`src/rtl/iob_clock_reset_sequencer.sv`:
```
// Clock-wizard reset controller: lock wait with timeout/retry, settle window, staged domain reset release.
// Optional status ports (state_o, attempts_o) are enabled by IOB_CLOCK_RESET_SEQUENCER_STATUS_EN.
module iob_clock_reset_sequencer #(
    parameter int N_DOMAINS     = 2,
    parameter int CNT_W         = 16,
    parameter int RST_CYCLES    = 16,
    parameter int LOCK_TIMEOUT  = 1000,
    parameter int SETTLE_CYCLES = 64,
    parameter int STAGE_DLY     = 8,
    parameter int MAX_RETRY     = 3
) (
    input  logic                 clk_i,
    input  logic                 rst_i,
    input  logic                 locked_i,
    input  logic                 restart_i,
    output logic                 wiz_rst_o,
    output logic [N_DOMAINS-1:0] dom_rst_o,
    output logic                 ready_o,
    output logic                 fault_o,
`ifdef IOB_CLOCK_RESET_SEQUENCER_STATUS_EN
    output logic [2:0]           state_o,
    output logic [7:0]           attempts_o,
`endif
    output logic                 lock_lost_o
);

    // state | meaning
    // WIZ_RST   | wizard held in reset for RST_CYCLES
    // WAIT_LOCK | waiting for lock, bounded by LOCK_TIMEOUT
    // SETTLE    | lock must stay high SETTLE_CYCLES in a row
    // RELEASE   | domain resets cleared one per STAGE_DLY
    // RUN       | all domains out of reset
    // FAULT     | retries exhausted; needs restart_i or rst_i
    typedef enum logic [2:0] {
        S_WIZ_RST   = 3'd0,
        S_WAIT_LOCK = 3'd1,
        S_SETTLE    = 3'd2,
        S_RELEASE   = 3'd3,
        S_RUN       = 3'd4,
        S_FAULT     = 3'd5
    } state_t;

    localparam int SW = (N_DOMAINS > 1) ? $clog2(N_DOMAINS) : 1;
    localparam longint CNT_MAX = (64'd1 << CNT_W) - 64'd1;
    localparam bit CFG_OK = (longint'(RST_CYCLES) <= CNT_MAX) && (longint'(LOCK_TIMEOUT) <= CNT_MAX) &&
                            (longint'(SETTLE_CYCLES) <= CNT_MAX) && (longint'(STAGE_DLY) <= CNT_MAX);

    localparam logic [CNT_W-1:0]     RST_LAST    = CNT_W'(RST_CYCLES - 1);
    localparam logic [CNT_W-1:0]     TO_LAST     = CNT_W'(LOCK_TIMEOUT - 1);
    localparam logic [CNT_W-1:0]     SETTLE_LAST = CNT_W'(SETTLE_CYCLES - 1);
    localparam logic [CNT_W-1:0]     STAGE_LAST  = CNT_W'(STAGE_DLY - 1);
    localparam logic [SW-1:0]        LAST_STAGE  = SW'(N_DOMAINS - 1);
    localparam logic [3:0]           RETRY_MAX   = 4'(MAX_RETRY);
    localparam logic [N_DOMAINS-1:0] DOM_ONE     = N_DOMAINS'(1);

    state_t                 state_q, state_d;
    logic [CNT_W-1:0]       cnt_q, cnt_d;
    logic [3:0]             retry_q, retry_d;
    logic [SW-1:0]          stage_q, stage_d;
    logic                   sync1_q, lk_s_q;
    logic                   wiz_rst_q, wiz_rst_d;
    logic [N_DOMAINS-1:0]   dom_rst_q, dom_rst_d;
    logic                   ready_q, ready_d;
    logic                   fault_q, fault_d;
    logic                   lock_lost_q, lock_lost_d;
    logic                   wiz_entry;

    always_comb begin
        state_d     = state_q;
        cnt_d       = cnt_q + 1'b1;
        retry_d     = retry_q;
        stage_d     = stage_q;
        dom_rst_d   = dom_rst_q;
        lock_lost_d = lock_lost_q;
        wiz_entry   = 1'b0;

        if (restart_i) begin
            state_d   = S_WIZ_RST;
            cnt_d     = '0;
            retry_d   = '0;
            dom_rst_d = '1;
            wiz_entry = 1'b1;
        end else begin
            case (state_q)
                S_WIZ_RST: begin
                    dom_rst_d = '1;
                    if (cnt_q == RST_LAST) begin
                        state_d = S_WAIT_LOCK;
                        cnt_d   = '0;
                    end
                end
                S_WAIT_LOCK: begin
                    if (lk_s_q) begin
                        state_d = S_SETTLE;
                        cnt_d   = '0;
                    end else if (cnt_q == TO_LAST) begin
                        cnt_d = '0;
                        if (retry_q == RETRY_MAX) begin
                            state_d = S_FAULT;
                        end else begin
                            retry_d   = retry_q + 1'b1;
                            state_d   = S_WIZ_RST;
                            wiz_entry = 1'b1;
                        end
                    end
                end
                S_SETTLE: begin
                    if (!lk_s_q) begin
                        state_d = S_WAIT_LOCK;
                        cnt_d   = '0;
                    end else if (cnt_q == SETTLE_LAST) begin
                        state_d   = S_RELEASE;
                        cnt_d     = '0;
                        stage_d   = '0;
                        dom_rst_d = ~DOM_ONE;
                    end
                end
                S_RELEASE: begin
                    if (!lk_s_q) begin
                        state_d     = S_WIZ_RST;
                        cnt_d       = '0;
                        dom_rst_d   = '1;
                        lock_lost_d = 1'b1;
                        wiz_entry   = 1'b1;
                    end else if (stage_q == LAST_STAGE) begin
                        state_d = S_RUN;
                        cnt_d   = '0;
                        retry_d = '0;
                    end else if (cnt_q == STAGE_LAST) begin
                        cnt_d     = '0;
                        stage_d   = stage_q + 1'b1;
                        dom_rst_d = dom_rst_q & ~(DOM_ONE << (int'(stage_q) + 1));
                    end
                end
                S_RUN: begin
                    cnt_d = cnt_q;
                    if (!lk_s_q) begin
                        state_d     = S_WIZ_RST;
                        cnt_d       = '0;
                        dom_rst_d   = '1;
                        lock_lost_d = 1'b1;
                        wiz_entry   = 1'b1;
                    end
                end
                default: begin
                    // FAULT and any illegal encoding park with everything held in reset
                    state_d   = S_FAULT;
                    cnt_d     = cnt_q;
                    dom_rst_d = '1;
                end
            endcase
        end

        wiz_rst_d = (state_d == S_WIZ_RST) || (state_d == S_FAULT);
        ready_d   = (state_d == S_RUN);
        fault_d   = (state_d == S_FAULT);
    end

    always_ff @(posedge clk_i) begin
        if (rst_i) begin
            state_q     <= S_WIZ_RST;
            cnt_q       <= '0;
            retry_q     <= '0;
            stage_q     <= '0;
            sync1_q     <= 1'b0;
            lk_s_q      <= 1'b0;
            wiz_rst_q   <= 1'b1;
            dom_rst_q   <= '1;
            ready_q     <= 1'b0;
            fault_q     <= 1'b0;
            lock_lost_q <= 1'b0;
        end else begin
            state_q     <= state_d;
            cnt_q       <= cnt_d;
            retry_q     <= retry_d;
            stage_q     <= stage_d;
            sync1_q     <= locked_i;
            lk_s_q      <= sync1_q;
            wiz_rst_q   <= wiz_rst_d;
            dom_rst_q   <= dom_rst_d;
            ready_q     <= ready_d;
            fault_q     <= fault_d;
            lock_lost_q <= lock_lost_d;
        end
    end

    always_ff @(posedge clk_i) begin
        if (rst_i) begin
            assert (CFG_OK) else $error("iob_clock_reset_sequencer: timing parameter exceeds CNT_W range");
        end
    end

    assign wiz_rst_o   = wiz_rst_q;
    assign dom_rst_o   = dom_rst_q;
    assign ready_o     = ready_q;
    assign fault_o     = fault_q;
    assign lock_lost_o = lock_lost_q;

`ifdef IOB_CLOCK_RESET_SEQUENCER_STATUS_EN
    logic [7:0] attempts_q;

    always_ff @(posedge clk_i) begin
        if (rst_i) begin
            attempts_q <= '0;
        end else if (wiz_entry && (attempts_q != 8'hFF)) begin
            attempts_q <= attempts_q + 1'b1;
        end
    end

    assign state_o    = state_q;
    assign attempts_o = attempts_q;
`endif

endmodule

```
`config.mk`:
```
export PLATFORM = asap7
export DESIGN_NAME = iob_clock_reset_sequencer
export DESIGN_NICKNAME = d
export VERILOG_FILES = /design/src/rtl/iob_clock_reset_sequencer.sv
export SDC_FILE = /design/constraint.sdc
export NUM_CORES = 1
export LEC_CHECK = 0
export BUFFER_PORTS_ARGS = -buffer_cell BUFx2_ASAP7_75t_R
export CAP_MARGIN = 5
export CORE_MARGIN = 1
export CORE_UTILIZATION = 50
export CORNER = BC
export DETAILED_ROUTE_END_ITERATION = 10
export PLACE_DENSITY_LB_ADDON = 0.15
export SETUP_SLACK_MARGIN = 30.0
export SLEW_MARGIN = 25
export SYNTH_ARGS = -nofsm -noshare
export SYNTH_HDL_FRONTEND = slang
export SYNTH_SLANG_ARGS = --single-unit
```
`constraint.sdc`:
```
# times in ps, capacitances in fF
create_clock -name clk_i -period 410 [get_ports clk_i]
set_clock_uncertainty 20 [all_clocks]
set_input_delay 0 -clock clk_i [delete_from_list [all_inputs] [get_ports clk_i]]
set_output_delay 0 -clock clk_i [all_outputs]
set_load 1 [all_outputs]
```
=== Yosys cells after proc, flatten, opt, wreduce, memory -nomap -nowiden ===
Index checks and enable logic that the tools add are counted.

* $add $sub $neg: 4
* Eq/ne operators: 21
* Shifts and indexed selects: 1
* Mux-type cells: 40
* Bitwise logic cells: 5
* Reductions and logical operators: 13

{| class="wikitable"
|+ Operators by type and width
! kind !! number
|-
| 16-bit 2-to-1 mux || 9
|-
| 16-bit case mux with 5 select lines || 1
|-
| 3-bit 2-to-1 mux || 10
|-
| 4-bit 2-to-1 mux || 5
|-
| 16-bit by 1-bit adder with 16-bit output, second input constant || 1
|-
| 16-bit by 10-bit == test with 1-bit output, second input constant || 1
|-
| 16-bit by 3-bit == test with 1-bit output, second input constant || 1
|-
| 16-bit by 4-bit == test with 1-bit output, second input constant || 1
|-
| 16-bit by 6-bit == test with 1-bit output, second input constant || 1
|-
| 2-bit != test, second input constant || 8
|-
| 3-bit case mux with 5 select lines || 1
|-
| 2-bit 2-to-1 mux || 6
|-
| 6-bit AND reduction || 2
|-
| 3-bit == test, second input constant || 3
|-
| 2-bit case mux with 4 select lines || 1
|-
| 4-bit case mux with 2 select lines || 1
|-
| 3-bit by 2-bit == test with 1-bit output, second input constant || 2
|-
| 3-bit zero test || 2
|-
| 3-bit != test, second input constant || 2
|-
| 1-bit 2-to-1 mux || 5
|-
| 5-bit AND reduction || 1
|-
| 5-bit nonzero test || 1
|-
| 4-bit by 1-bit adder with 4-bit output, second input constant || 1
|-
| 4-bit by 2-bit == test with 1-bit output, second input constant || 1
|-
| other kinds (13) || 17
|}

* Flip-flop bits (word level): 32
* Bits of input ports: 4
* Output and inout bits: 6
* Logic and storage cells: 95

=== Longest topological paths before layout ===
Gate-level depths: netlist of run 1.

* Depth after elaboration: 8
* Mapped depth: 8
* Depth with buffers taken out: 5

=== Least setup slack after synthesis of run 1 ===
No wires, ideal clock.

* Path kind: register to register
* From: reg cnt_q[6]
* To: reg cnt_q[0]
* Library setup time: 6.7 ps
* Arrival: 223.8 ps
* Required time: 383.3 ps
* Path slack: 159.5 ps
* Cell stages (with the launch flop): 8
* Path buffers: 2
* Cells stage by stage: DFFHQNx1 OR5x1 OR4x2 OA21x2 OR5x1 BUFx6f BUFx12f AND3x1

* Cells in the longest elaborated chain, start to end: 5
* Elaborated cells between the ends (all ways): 13
* Those cells by class: eq/ne: 4; mux: 9

{| class="wikitable"
|+ Ends and longest elaborated chain
! item !! RTL line !! source
|-
| from (decl) || 57 || <nowiki>logic [CNT_W-1:0] cnt_q, cnt_d;</nowiki>
|-
| from (signal assigned) || 174 || <nowiki>cnt_q <= cnt_d;</nowiki>
|-
| 16-bit by 3-bit == test with 1-bit output || 129 || <nowiki>end else if (cnt_q == STAGE_LAST) begin</nowiki>
|-
| 16-bit 2-to-1 mux || 129 ||
|-
| 16-bit 2-to-1 mux || 125 || <nowiki>end else if (stage_q == LAST_STAGE) begin</nowiki>
|-
| 16-bit 2-to-1 mux || 119 || <nowiki>if (!lk_s_q) begin</nowiki>
|-
| 16-bit case mux with 5 select lines * || 84 || <nowiki>case (state_q)</nowiki>
|}

Every way passes the cells marked *; elsewhere a longest branch is shown, timed or not.
A chain may end at the register's enable or synchronous reset.

=== Worst setup path after layout of run 1 ===
* From: reg cnt_q[5]
* To: reg cnt_q[10]

* Cells in the longest elaborated chain, start to end: 5
* Elaborated cells between the ends (all ways): 14
* Those cells by class: add/sub: 1; eq/ne: 4; mux: 9

{| class="wikitable"
|+ Ends and longest elaborated chain
! item !! RTL line
|-
| 16-bit by 1-bit adder with 16-bit output / 16-bit by 3-bit == test with 1-bit output (equally long branches) || 70, 129
|-
| 16-bit 2-to-1 mux || 129
|-
| 16-bit 2-to-1 mux || 125
|-
| 16-bit 2-to-1 mux || 119
|-
| 16-bit case mux with 5 select lines * || 84
|}

Marked as above.

==> impl_metrics.csv, run 1 <==
group,metric,value,unit
run_status,outcome,"finished, final reports clean",
timing,fin_crit,282.8,ps
clock_tree,ctsHtreeMaxLevel,2,
timing,timing.fmax,3.536,GHz
timing,relSlewSlack,71.48,%
clock_tree,cts_tree,"done",
synth,syn_inst,219,
die,fp.coreArea,54.72,sq um
drt,vias_per_cell,6.986,
drt,drc,0,
grt,first_global_vias,1835,
critical_path,crit_slowest_cell,"OR5x1",
drt,vias,2019,
die,pin_count,10,
place,gp_congestion,0.5802,
die,die_h,9.569,microns
drt,wl_m2,174,microns
layout,layout.nets,241,
drt,dr.pass1.iters,4,
worst_hold_path,hold_path_depth,7,
clock_tree,clockRootBuffer,"BUFx2",
die,initial_core_util,52.36,%
layout,antenna_cells,0,
critical_path,worstPathArrival,297,ps
critical_path,cp_max_fo,16,
critical_path,cp_top_family,"simple AND/OR/NAND/NOR gates",
critical_path,reg2reg_depth,5,
synth,synth.net_count,223,
place,place_ws,127.5,ps
critical_path,worstSetupEndpointType,"register",
critical_path,critical_path_class,"reg2reg",
drt,dr_wl_m4,39,microns
clock_tree,clock_latency,36,ps
timing,drv_slew,0,
critical_path,critPathRequiredTime,424,ps
synth,synth_async_sr_flop_share,0,%
synth,synth_area_per_cell,0.1308,sq um
grt,grt_pass1_wl,806,microns
timing,grt_setup_unrepaired,"no",
synth,synth_seq_area_share,32.57,%
power_and_ir_drop,p_per_area,5822,mW/mm^2
timing,holdWs,10.24,ps
worst_hold_path,hold_path.class,"in2reg",
layout,area_growth,8.294,%
drt,drt_iter0_drc,28,
critical_path,critPathMostFrequentCell,"OR5x1",
synth,syn_area,28.65,sq um
timing,setup_ws,127.2,ps
die,fp.dieW,9.569,microns
clock_tree,clk_pin_slew,21,ps
synth,synth-main-ff-cell,"DFFHQNx1",
place,dp_hpwl,355.8,microns
synth,yosysWarnings,1,
power_and_ir_drop,p_leak,0.01945,uW
critical_path,crit_buf_inv,0,
critical_path,worstSetupPathDepth,5,
timing,period_share,68.97,%
critical_path,cp_slowest_stage_delay,63,ps
run,drv_cap,0,
power_and_ir_drop,power.total,180.6,uW
grt,grt_max_degree,17,
power_and_ir_drop,ir_drop,1046,uV
drt,wl,481,microns
die,die-area,91.57,sq um
timing,max_slew.worst_pin.slew,91.27,ps
drt,wl_m3,257,microns
critical_path,start_kind,"register",
drt,ant_nets,0,
layout,instances_no_fill,289,
layout,final_layout_size_suffix_gt1_share,34.04,%
place,dp_cells,268,
place,io_buffers,9,
critical_path,crit_path_cell_trace,"OR5x1 -> OR4x2 -> OA21x2 -> OR5x1 -> AND3x2",
synth,synth-seq-cells,32,
die,rows,27,
clock_tree,post_cts_resized,0,
timing,finalHoldViolCount,0,
clock_tree,clock_sinks,32,
grt,grt_usage,6.917,%
grt,gr-total-overflow,0,
clock_tree,clock_path_buffers,2,
clock_tree,numCtsBuffers,5,
drt,wire_per_inst,1.664,microns
synth,synth.distinct_cells,34,
timing,tns,0,ps
timing,setup_viol,0,
[kinds of logic after synthesis]
group	share of synthesized area, %
buffers and inverters	7.735
XOR/XNOR	8.397
AO/OA/AOI/OAI	14.55
AND/OR/NAND/NOR	36.74
flip-flops	32.57
[metal layers]
layer / vias to the layer above / share of wire (%) / GRT usage (%)
M1: 820 / - / -
M2: 1087 / 36 / 15.00
M3: 100 / 53 / 14.39
M4: 12 / 8.1 / 2.067
M5: 0 / 2.1 / 1.967
M6: 0 / 0 / 0
M7: - / 0 / 0
[state kept, by name, indices dropped and copies added, names as in the netlist]
register,flops
cnt_q,16
retry_q,4
state_q,3
dom_rst_o,2
fault_o,1
lk_s_q,1
lock_lost_o,1
ready_o,1
stage_q,1
sync1_q,1
wiz_rst_o,1
[power by group]
group	total, uW	internal (uW)	leakage, uW	switching, uW
Sequential	119	117	0.00514	1.66
Combinational	9.25	5.07	0.0141	4.16
Clock	52.2	16.6	0.000217	35.7
[what timing repair did]
| action | in CTS | in global routing |
|---|---|---|
| hold endpoints to repair | 16 | 0 |
| hold buffers | 16 | 0 |
| setup buffers | 0 | 0 |
[area by class of cell]
type,count,area (sq um)
Clock buffer,5,0.3645
Fill cell,301,23.69
Inverter,19,0.8311
Multi-Input combinational cell,154,17.10
Sequential cell,32,9.331
Tap cell,54,1.575
Timing Repair Buffer,25,1.823
[synth_stat cells, types with 3 or more instances]
library cell  number  share of area (%)
AO21x1             5                1.5
AND4x1            12                4.3
NOR3x1             4                2.2
AND3x1            13                4.0
BUFx2              9                2.3
OAI21x1            4                1.6
INVx1             19                2.9
AND5x1             3                1.2
AND2x2            15                4.6
OR4x1              9                3.2
DFFHQNx1          32                 33
NOR2x1            11                3.4
OA21x2             8                2.8
AOI21x1            4                1.6
NAND2x1           13                4.0
OR2x2              3               0.92
OR5x1             12                4.9
XNOR2x2            6                3.4
XOR2x2             9                5.0
OR3x1              8                2.4
[cell usage in the layout, fill, tap and decap left out, types with 4 or more instances in the layout]
cell type  count
DFFHQNx1      32
BUFx2         30
INVx1         19
AND2x2        15
NAND2x1       13
AND3x1        13
AND4x1        12
OR5x1         12
NOR2x1        11
OR4x1          9
XOR2x2         9
OR3x1          8
OA21x2         8
XNOR2x2        6
AO21x1         5
NOR3x1         4
AOI21x1        4
OAI21x1        4
[worst register-to-register path, delay by kind of cell (launching register included)]
family          cells  stage delay, ps
flops               1              56
compound gates      1              22
simple gates        4             183
[through the flow]
stage / util (%) / instance area [sq um]
6_report: 56.70 / 31.03
5_1_grt: 56.70 / 31.03
4_1_cts: 56.70 / 31.03
3_5_place_dp: 53.90 / 29.50
3_3_place_gp: 53.90 / 29.50
2_1_floorplan: - / 28.65
[worst paths after layout]
check / from / to / slack [ps]
worst min-delay path: rst_i / lk_s_q / 10
worst max register to register: cnt_q[5] / cnt_q[10] / 127
worst max-delay path: cnt_q[5] / cnt_q[10] / 127
worst min register to register: sync1_q / lk_s_q / 13
Power figures use the tool's default switching activity.
==> run 2, diff against run 1 <==
==> constraint.sdc (replaced) <==
# times in ps, capacitances in fF
create_clock -name clk_i -period 270 [get_ports clk_i]
set_clock_uncertainty 20 [all_clocks]
set_input_delay 0 -clock clk_i [delete_from_list [all_inputs] [get_ports clk_i]]
set_output_delay 0 -clock clk_i [all_outputs]
set_load 1 [all_outputs]
==> run 2 against run 1 <==
Against the previous run: power grew 100%; worst setup slack lost 94 ps; non-clock buffer count increased by 23; worst hold slack worse by 1.8 ps; die area unchanged; maximum frequency grew 20%; global-route usage is 0.22 points higher; sequential power grew 51%; register-to-register slack got worse by 94 ps; largest cell class unchanged.
==> impl_metrics.csv, run 2 (synthesized netlist as in run 1, its figures left out) <==
group,metric,value,unit
critical_path,cp-endpoint,"cnt_q[11]",
clock_tree,clock_path_buffers,2,
place,place_area,30.28,sq um
drt,wl,502,microns
critical_path,cp_max_fo,16,
timing,grt_setup_unrepaired,"no",
layout,largest_register_ffs,16,
critical_path,worstSetupEndpointType,"register",
grt,first_global_vias,2037,
drt,dr.pass1.iters,2,
die,rows,27,
critical_path,crit_slowest_cell,"DFFHQNx1",
clock_tree,clockRootBuffer,"BUFx2",
die,die_h,9.569,microns
clock_tree,cts_tree,"done",
layout,layout_common_cells,"BUFx2, DFFHQNx1, BUFx3",
drt,drc,0,
place,io_buffers,9,
grt,grt_usage,7.134,%
place,dp_hpwl,361.5,microns
drt,wire_per_inst,1.594,microns
die,die-area,91.57,sq um
critical_path,cp_slowest_stage_delay,64,ps
critical_path,r2r_start,"state_q[1]",
drt,ant_nets,0,
place,gp_congestion,0.5499,
timing,fin_crit,236.3,ps
layout,layout_commonest_cell,"BUFx2",
layout,stdcell_area,33.85,sq um
worst_hold_path,hold_path.class,"in2reg",
critical_path,cp-startpoint,"state_q[1]",
worst_hold_path,hold_path_depth,7,
power_and_ir_drop,ir_drop,3118,uV
die,initial_core_util,52.36,%
layout,regArea,9.390,sq um
drt,vias_per_cell,6.759,
grt,grt_pass1_wl,845,microns
timing,max_slew.worst_pin.slew,78.33,ps
critical_path,start_kind,"register",
critical_path,reg2reg_slack,34,ps
run,drv_cap,0,
layout,antenna_cells,0,
timing,setup_viol,0,
layout,instances_no_fill,315,
clock_tree,clk_pin_slew,24,ps
timing,drv_slew,0,
critical_path,critPathMostFrequentCell,"AND4x1",
drt,dr_wl_m4,34,microns
timing,timing.fmax,4.231,GHz
critical_path,reg2reg_depth,6,
power_and_ir_drop,p_per_area,10730,mW/mm^2
drt,vias,2129,
die,fp.dieW,9.569,microns
power_and_ir_drop,p_leak,0.02390,uW
drt,highest_layer,"M5",
critical_path,critical_path_class,"reg2reg",
clock_tree,numCtsBuffers,5,
die,pin_count,10,
timing,relSlewSlack,75.52,%
layout,reg_top3,"cnt_q (16), retry_q (4), state_q (3)",
critical_path,critPathRequiredTime,279,ps
run_status,outcome,"finished, final reports clean",
die,fp.coreArea,54.72,sq um
place,dp_cells,277,
clock_tree,clock_latency,38,ps
worst_hold_path,hold_path.startpoint,"rst_i",
drt,drt_iter0_drc,24,
clock_tree,ctsHtreeMaxLevel,2,
drt,wl_m2,190,microns
layout,fillers,296,
critical_path,crit_path_cell_trace,"INVx1 -> AND4x1 -> OA21x2 -> OR5x1 -> BUFx3 -> AND4x1",
grt,grt_max_degree,17,
layout,layout.nets,264,
critical_path,r2r-end,"cnt_q[11]",
layout,top_register,"cnt_q",
critical_path,worstPathArrival,245,ps
timing,finalHoldViolCount,0,
timing,period_share,87.53,%
layout,area_growth,18.17,%
timing,tns,0,ps
clock_tree,clock_sinks,32,
grt,gr-total-overflow,0,
layout,multi_input_area,17.10,sq um
drt,wl_m3,263,microns
layout,final_layout_size_suffix_gt1_share,42.15,%
run 2: through the flow:
| step | power, uW | util [%] | setup slack (ps) | hold WS (ps) |
|---|---|---|---|---|
| 2_1_floorplan | 197.0 | - | 19.52 | -17.85 |
| 3_3_place_gp | 198.9 | 55.34 | 26.92 | -7.109 |
| 3_5_place_dp | 199.1 | 55.34 | 24.92 | -6.100 |
| 4_1_cts | 364.1 | 60.51 | 30.62 | 7.976 |
| 5_1_grt | 369.8 | 61.87 | 29.81 | 9.647 |
| 6_report | 363.2 | 61.87 | 33.67 | 8.483 |
run 2: report_power, final:
| part | internal, uW | switching (uW) | total, uW |
|---|---|---|---|
| Clock | 101 | 65.7 | 167 |
| Sequential | 178 | 1.55 | 180 |
| Combinational | 8.99 | 7.79 | 16.8 |
run 2: worst min path at each step:
| stage | endpoint | slack, ps |
|---|---|---|
| global placement | lock_lost_o | -7 |
| floorplan | sync1_q | -18 |
| CTS | lk_s_q | 8 |
| global route | lk_s_q | 10 |
| detailed placement | sync1_q | -6 |
| finish | lk_s_q | 8 |
run 2: repair_timing:
| item | 4_1_cts | 5_1_grt |
|---|---|---|
| endpoints found under the hold margin | 16 | 0 |
| setup buffers | 7 | 8 |
| cloned | 0 | 0 |
| hold buffers | 15 | 0 |
| gates resized for setup | 1 | 3 |
| pin swaps | 1 | 2 |
| setup endpoints to repair | 15 | 16 |
run 2: final cells by class:
cell class	count	area share, %
Clock buffer	7	3.058
Clock inverter	1	0.2153
Inverter	19	2.455
Multi-Input combinational cell	154	50.52
Sequential cell	32	27.73
Tap cell	54	4.651
Timing Repair Buffer	48	11.37
run 2: per-layer routing:
| layer | global-route usage, % | vias up |
|---|---|---|
| M3 | 15.41 | 80 |
| M6 | 0 | 0 |
| M4 | 2.251 | 19 |
| M5 | 2.495 | 0 |
| M1 | - | 869 |
| M2 | 14.30 | 1161 |
| M7 | 0 | - |
run 2: worst max-delay path, delay by kind of cell (launching register included):
family / cells / cell delay, ps
AOI/OAI and AO/OA: 1 / 17
buffers and inverters: 2 / 53
DFF: 1 / 64
and+or+nand+nor: 3 / 69
